[src/rtl/fc_pkg.sv]
// Shared types and helpers for the fully-connected layer pipeline stages.
// Latency: none; this package holds only types, constants and functions.
// Backpressure: none.
package fc_pkg;

    // Sequencer phases. The ST_ prefix keeps the names distinct from the
    // SETTLE parameter of the sequencer.
    typedef enum logic [1:0] {
        ST_FILL   = 2'd0,
        ST_SETTLE = 2'd1,
        ST_OUT    = 2'd2
    } state_t;

    // Default layer geometry shared by neighbouring stages.
    localparam int FC_WIDTH = 8;
    localparam int FC_IN    = 128;
    localparam int ZW       = FC_WIDTH * 2 + $clog2(FC_IN);
    localparam int IDX_W    = $clog2(FC_IN);

    // Pointer width for an n-entry index that never collapses to 0 bits.
    function automatic int fc_ptr_w(input int n);
        return (n > 1) ? $clog2(n) : 1;
    endfunction

endpackage

[src/rtl/fc_act_bank.sv]
// IN x WIDTH activation register file with one write port, tail zero-fill and full parallel read.
// Latency: a write or zero-fill is visible on rdata one cycle after it is requested.
// Backpressure: none; the bank takes every command issued in a cycle.
module fc_act_bank #(
    parameter int WIDTH = 8,
    parameter int IN    = 128
) (
    input  logic                         clk,
    input  logic                         rst,
    input  logic                         we,
    input  logic [fc_pkg::fc_ptr_w(IN)-1:0] widx,
    input  logic [WIDTH-1:0]             wdata,
    input  logic                         zfill,
    output logic [IN-1:0][WIDTH-1:0]     rdata
);
    import fc_pkg::*;

    localparam int IW = fc_ptr_w(IN);

    logic [IN-1:0][WIDTH-1:0] mem_q;
    logic [IN-1:0][WIDTH-1:0] mem_d;

    // Zero-fill clears every entry above widx. A write at widx in the same
    // cycle takes precedence over the clear.
    always_comb begin
        mem_d = mem_q;
        for (int i = 0; i < IN; i++) begin
            if (zfill && (IW'(i) > widx)) begin
                mem_d[i] = '0;
            end
            if (we && (IW'(i) == widx)) begin
                mem_d[i] = wdata;
            end
        end
    end

    // Entry storage; reset clears the whole bank.
    always_ff @(posedge clk) begin
        if (rst) begin
            mem_q <= '0;
        end else begin
            mem_q <= mem_d;
        end
    end

    assign rdata = mem_q;

endmodule

[src/rtl/fc_input_sequencer.sv]
// Deserialises an activation stream into x, holds x for SETTLE cycles, then registers the layer result z.
// Latency: last beat accepted in cycle t gives r_valid in cycle t+SETTLE+1.
// Backpressure: s_ready is decoded from registered state only; r_valid/r_data hold until r_ready.
// Build option FC_SEQ_DOUBLE_BUF_EN adds a second bank so the next frame can
// fill while the current one settles or waits for the result to be accepted.
module fc_input_sequencer #(
    parameter int WIDTH  = 8,
    parameter int IN     = 128,
    parameter int SETTLE = 2,
    parameter int ZW     = WIDTH * 2 + $clog2(IN)
) (
    input  logic                     clk,
    input  logic                     rst,
    input  logic                     s_valid,
    output logic                     s_ready,
    input  logic [WIDTH-1:0]         s_data,
    input  logic                     s_last,
    output logic [IN-1:0][WIDTH-1:0] x,
    input  logic [ZW-1:0]            z,
    output logic                     r_valid,
    input  logic                     r_ready,
    output logic [ZW-1:0]            r_data,
    output logic                     frame_err
);
    import fc_pkg::*;

    localparam int             IW        = fc_ptr_w(IN);
    localparam int             CW        = fc_ptr_w(SETTLE);
    localparam logic [IW-1:0]  IDX_LAST  = IW'(IN - 1);
    localparam logic [CW-1:0]  CNT_INIT  = CW'(SETTLE - 1);

    state_t          state_q, state_d;
    logic [IW-1:0]   idx_q, idx_d;
    logic [CW-1:0]   cnt_q, cnt_d;
    logic            r_valid_q, r_valid_d;
    logic [ZW-1:0]   r_data_q, r_data_d;
    logic            frame_err_q, frame_err_d;

    logic            accept;
    logic            idx_max;
    logic            frame_end;
    logic            frame_short;
    logic            r_fire;
    logic            settle_done;

`ifdef FC_SEQ_DOUBLE_BUF_EN
    // act_sel: bank shown on x. done: the background bank holds a complete
    // frame that is waiting for the current result to be accepted.
    logic            act_sel_q, act_sel_d;
    logic            done_q, done_d;
    logic            fill_sel;
    logic [1:0]      bank_we;
    logic [1:0]      bank_zf;
    logic [IN-1:0][WIDTH-1:0] bank_rd [2];
`else
    logic            bank_we;
    logic            bank_zf;
    logic [IN-1:0][WIDTH-1:0] bank_rd;
`endif

    // Handshake and frame-boundary decode; s_ready depends on registered state only.
    always_comb begin
`ifdef FC_SEQ_DOUBLE_BUF_EN
        s_ready  = (state_q == ST_FILL) || !done_q;
        fill_sel = (state_q == ST_FILL) ? act_sel_q : ~act_sel_q;
`else
        s_ready  = (state_q == ST_FILL);
`endif
        accept      = s_valid && s_ready;
        idx_max     = (idx_q == IDX_LAST);
        frame_end   = accept && (idx_max || s_last);
        frame_short = accept && s_last && !idx_max;
        r_fire      = r_valid_q && r_ready;
        settle_done = (state_q == ST_SETTLE) && (cnt_q == '0);
`ifdef FC_SEQ_DOUBLE_BUF_EN
        bank_we = 2'b00;
        bank_zf = 2'b00;
        bank_we[fill_sel] = accept;
        bank_zf[fill_sel] = frame_short;
`else
        bank_we = accept;
        bank_zf = frame_short;
`endif
    end

    // FSM state register.
    always_ff @(posedge clk) begin
        if (rst) begin
            state_q <= ST_FILL;
        end else begin
            state_q <= state_d;
        end
    end

    // FSM next-state: fill until the frame closes, settle, then offer the result.
    always_comb begin
        state_d = state_q;
        case (state_q)
            ST_FILL: begin
                if (frame_end) begin
                    state_d = ST_SETTLE;
                end
            end
            ST_SETTLE: begin
                if (cnt_q == '0) begin
                    state_d = ST_OUT;
                end
            end
            ST_OUT: begin
                if (r_fire) begin
`ifdef FC_SEQ_DOUBLE_BUF_EN
                    // A frame completed in the background skips FILL entirely.
                    state_d = (done_q || frame_end) ? ST_SETTLE : ST_FILL;
`else
                    state_d = ST_FILL;
`endif
                end
            end
            default: state_d = ST_FILL;
        endcase
    end

    // Datapath next-state: write index, settle counter, result register, error pulse.
    always_comb begin
        idx_d = idx_q;
        if (frame_end) begin
            idx_d = '0;
        end else if (accept) begin
            idx_d = idx_q + 1'b1;
        end

        cnt_d = cnt_q;
        if ((state_q != ST_SETTLE) && (state_d == ST_SETTLE)) begin
            cnt_d = CNT_INIT;
        end else if ((state_q == ST_SETTLE) && (cnt_q != '0)) begin
            cnt_d = cnt_q - 1'b1;
        end

        r_valid_d = r_valid_q;
        r_data_d  = r_data_q;
        if (settle_done) begin
            r_valid_d = 1'b1;
            r_data_d  = z;
        end else if (r_fire) begin
            r_valid_d = 1'b0;
        end

        // Both short and over-long frames are flagged; the frame still closes.
        frame_err_d = accept && (idx_max != s_last);

`ifdef FC_SEQ_DOUBLE_BUF_EN
        done_d = done_q;
        if ((state_q != ST_FILL) && frame_end) begin
            done_d = 1'b1;
        end
        if (r_fire) begin
            done_d = 1'b0;
        end
        // After a result is accepted the background bank always becomes the
        // visible one, whether it is complete (swap into SETTLE) or partial.
        act_sel_d = r_fire ? ~act_sel_q : act_sel_q;
`endif
    end

    // Datapath registers.
    always_ff @(posedge clk) begin
        if (rst) begin
            idx_q       <= '0;
            cnt_q       <= '0;
            r_valid_q   <= 1'b0;
            r_data_q    <= '0;
            frame_err_q <= 1'b0;
`ifdef FC_SEQ_DOUBLE_BUF_EN
            act_sel_q   <= 1'b0;
            done_q      <= 1'b0;
`endif
        end else begin
            idx_q       <= idx_d;
            cnt_q       <= cnt_d;
            r_valid_q   <= r_valid_d;
            r_data_q    <= r_data_d;
            frame_err_q <= frame_err_d;
`ifdef FC_SEQ_DOUBLE_BUF_EN
            act_sel_q   <= act_sel_d;
            done_q      <= done_d;
`endif
        end
    end

`ifdef FC_SEQ_DOUBLE_BUF_EN
    for (genvar b = 0; b < 2; b++) begin : g_bank
        fc_act_bank #(
            .WIDTH (WIDTH),
            .IN    (IN)
        ) u_bank (
            .clk   (clk),
            .rst   (rst),
            .we    (bank_we[b]),
            .widx  (idx_q),
            .wdata (s_data),
            .zfill (bank_zf[b]),
            .rdata (bank_rd[b])
        );
    end

    assign x = act_sel_q ? bank_rd[1] : bank_rd[0];
`else
    fc_act_bank #(
        .WIDTH (WIDTH),
        .IN    (IN)
    ) u_bank (
        .clk   (clk),
        .rst   (rst),
        .we    (bank_we),
        .widx  (idx_q),
        .wdata (s_data),
        .zfill (bank_zf),
        .rdata (bank_rd)
    );

    assign x = bank_rd;
`endif

    assign r_valid   = r_valid_q;
    assign r_data    = r_data_q;
    assign frame_err = frame_err_q;

endmodule

[config.mk]
export PLATFORM = asap7
export DESIGN_NAME = fc_input_sequencer
export DESIGN_NICKNAME = d
export VERILOG_FILES = /design/src/rtl/fc_pkg.sv /design/src/rtl/fc_act_bank.sv /design/src/rtl/fc_input_sequencer.sv
export SDC_FILE = /design/constraint.sdc
export NUM_CORES = 2
export LEC_CHECK = 0
export ABC_AREA = 0
export BUFFER_PORTS_ARGS = -buffer_cell BUFx3_ASAP7_75t_R
export CAP_MARGIN = 10
export CORE_MARGIN = 2
export CORE_UTILIZATION = 56
export CORNER = WC
export CTS_CLUSTER_DIAMETER = 8
export CTS_CLUSTER_SIZE = 30
export DETAILED_ROUTE_END_ITERATION = 6
export PLACE_DENSITY = 0.88
export SLEW_MARGIN = 20
export SYNTH_ARGS = -nofsm -noshare
export SYNTH_HDL_FRONTEND = slang
export SYNTH_HIERARCHICAL = 1
export SYNTH_MINIMUM_KEEP_SIZE = 0
export SYNTH_SLANG_ARGS = --single-unit
[constraint.sdc]
# times in ps, capacitances in fF
create_clock -name clk -period 760 [get_ports clk]
set_clock_uncertainty 15 [all_clocks]
set_input_delay 152 -clock clk [delete_from_list [all_inputs] [get_ports clk]]
set_output_delay 152 -clock clk [all_outputs]
set_load 5 [all_outputs]
==> results.toml <==
[layout]
layout.nets = 6158
fin_util_pct = 66.4
post_route_cells_drive_above_1_share_pct = 30.6
num_antenna_cells = 0
area_growth_pct = 16.8

[die]
core.rowCount = 128
dieHeight_um = 39.0
ioPinCount = 1086
core_area_mm2 = 0.00121
fp.dieW_um = 39.0
die_area_mm2 = 0.00152
initial_core_util_pct = 56.9

[cts]
cts_resized = 0
clock_latency_ps = 162
path_clk_slew_ps = 27
clockRootBuffer = "BUFx8"
cts_setup_buffers = 0
cts_buffers = 58
cts_hold_buf = 0
cts_buffer_depth = 3
htreeDepth = 2
clock_sinks = 1059
tritoncts = "done"

[job]
maxCapViolations = 0

[sta]
drv_slew = 0
max_freq_mhz = 1370
timing.final.crit_share_pct = 96.1
rsz0062_at_grt = "no"
slew_headroom_pct = 15.9
worst_pin_slew_ps = 269
hold_viol = 0
fin_tns_setup_ps = 0
period_minus_slack_ps = 731
setup_viol = 0

[logic_synthesis]
yosysWarnings = 33
async_flop_share_pct = 0
ys_seq_area_share_pct = 45.0
synth-seq-cells = 1059
syn_area_um2 = 686
syn_area_per_cell_um2 = 0.129
syn-num-nets = 5356
synth_flop_cell = "DFFHQNx1"
yosysUniqueCellTypes = 44
syn_inst = 5320

[placement]
place_congestion = 0.631
dp_hpwl_mm = 18.3
port-buffer-count = 1085

[power_and_ir_drop]
power_density_mw_per_mm2 = 3180
power_leakage_nw = 12500
vdd_drop_max_uv = 2540

[global_route]
grt_pass1_vias = 47000
grt_max_degree = 115
busiest_layer = "M2"
track_usage_pct = 18.0
grt_util_m4_pct = 10.2
m3_usage_pct = 35.4
grt_use_m2_pct = 38.4
grt_pass1_wl_mm = 33.1
grt-ovfl-total = 0

[worst_setup_path]
critPathTopFamily = "compound AO/OA/AOI/OAI gates"
crit_buf_inv = 2
path_common_cell = "AND2x2"
required_ps = 888
end_kind = "flip-flop"
worstPathCellList = "INVx2 > BUFx3 > AND3x1 > AND2x2 > AOI211x1 > AO32x1 > AND2x2"
arrival_ps = 859
cp_slowest_cell = "AOI211x1"
cp-start-kind = "flip-flop"
cp_max_fo = 23
slowest_delay_ps = 129
r2r-start = "idx_q[2]$_SDFFE_PP0P_"
startpoint = "idx_q[2]$_SDFFE_PP0P_"
worstSetupPathType = "flip-flop to flip-flop"

[detailed_routing]
wl_mm = 24.3
drtIter0Drc = 1515
vias_per_cell = 8.54
first_pass_iters = 5
wl_per_cell_um = 3.75
num_vias = 55400
ant_nets = 0
drcViolationCount = 0

[min_path]
hp-class = "input pin to flip-flop"
min_from = "r_ready"

[outcome]
status = "completed"
## report_power, final
group	leakage, nW	switching (mW)	internal [mW]
combinational	9280	0.144	0.0408
sequential	2650	0.00267	1.30
clock	584	0.527	0.520
## layout by cell type (no fill, tap or decap), types with 10 or more instances in the layout
master    Yosys  layout
OR3x1       303     303
OR4x1        69      69
BUFx16f       0      59
AOI21x1     276     276
DFFHQNx1   1059    1059
BUFx2       386      66
NAND2x1     410     410
NOR2x1      245     245
OA211x2      46      46
OA33x2       43      43
BUFx5         0      14
AOI22x1      16      16
NOR2x2       10      10
INVx2         6      21
AND4x1       34      34
OR5x1        11      11
OAI22x1     458     458
AND2x2      120     120
BUFx3        65    1091
OR2x2        62      62
AO221x1      26      26
BUFx4f       12      14
INVx1      1074    1056
AO32x1       47      47
OAI21x1      33      33
NAND2x2      13      13
OA21x2      227     227
AO21x1       69      69
BUFx6f       11      13
AND3x1      136     136
BUFx24        0      10
## routing by layer
metal,vias up,wire length (um)
M7,-,0
M4,989,4500
M2,29300,7540
M6,0,10
M3,6207,11200
M1,18900,-
M5,17,1120
## state kept, by name, indices dropped and copies added (netlist names)
| register | cells |
|---|---|
| r_valid | 1 |
| cnt_q | 1 |
| idx_q | 7 |
| frame_err | 1 |
| state_q | 2 |
| u_bank/rdata | 1024 |
| r_data | 23 |
## worst paths after layout
kind                                endpoint  slack, ps  cells after the start
max          u_bank/rdata[1008]$_SDFFE_PP0P_         29                      7
min                     r_valid$_SDFFE_PP0P_         21                      3
max reg2reg  u_bank/rdata[1008]$_SDFFE_PP0P_         29                      7
min reg2reg    u_bank/rdata[18]$_SDFFE_PP0P_         63                      1
## layout make-up
class | count | area (um2)
fillers | 5516 | 405
inverters | 1081 | 47.7
flip-flops and latches | 1059 | 309
well taps | 321 | 9.36
clock inverters | 32 | 10.5
multi-input cells | 2706 | 292
repair buffers | 1216 | 111
clock buffers | 71 | 21.5
## synthesized netlist by cell type, drive strengths merged, types with 11 or more instances
master / instances / area [um2]
INV: 1081 / 47.4
DFFHQN: 1059 / 309
BUF: 474 / 36.8
OAI22: 458 / 66.8
NAND2: 423 / 37.8
OR3: 303 / 26.5
AOI21: 276 / 32.2
NOR2: 255 / 22.9
OA21: 227 / 23.2
AND3: 136 / 11.9
AND2: 120 / 10.5
AO21: 69 / 6.04
OR4: 69 / 7.04
OR2: 62 / 5.42
AO32: 47 / 5.48
OA211: 46 / 5.37
OA33: 43 / 6.27
AND4: 34 / 3.47
OAI21: 33 / 3.85
AO221: 26 / 3.79
AOI22: 16 / 2.33
AND5: 13 / 2.57
NAND3: 12 / 2.84
OR5: 11 / 1.28
## worst register-to-register path, delay by kind of cell, from the launching register on
| family | cells | stage delay [ps] |
|---|---|---|
| compound gates | 2 | 218 |
| simple gates | 3 | 199 |
| buf+inv | 2 | 182 |
| flops | 1 | 102 |
## metrics by stage
step / power [mW] / hold slack, ps / setup slack, ps / area (um2) / instances
2_1_floorplan: 1.51 / 59.5 / 69.6 / 686 / 5320
3_3_place_gp: 1.54 / 62.2 / 41.0 / 763 / 6358
3_5_place_dp: 1.54 / 62.4 / 31.4 / 766 / 6368
4_1_cts: 2.54 / 1.22 / 57.2 / 798 / 6471
5_1_grt: 2.59 / 7.69 / 26.1 / 801 / 6486
6_report: 2.55 / 20.6 / 29.3 / 801 / 6486
## cell families after synthesis
family	count (synthesis)	share of synthesized area, %
and+or+nand+nor	1439	19.3
AOI/OAI and AO/OA	1266	23.3
buffers and inverters	1555	12.3
DFF	1059	45.0
xor gates and xnor gates	1	0.0234
Note: power is estimated with default switching activity, not from simulation.
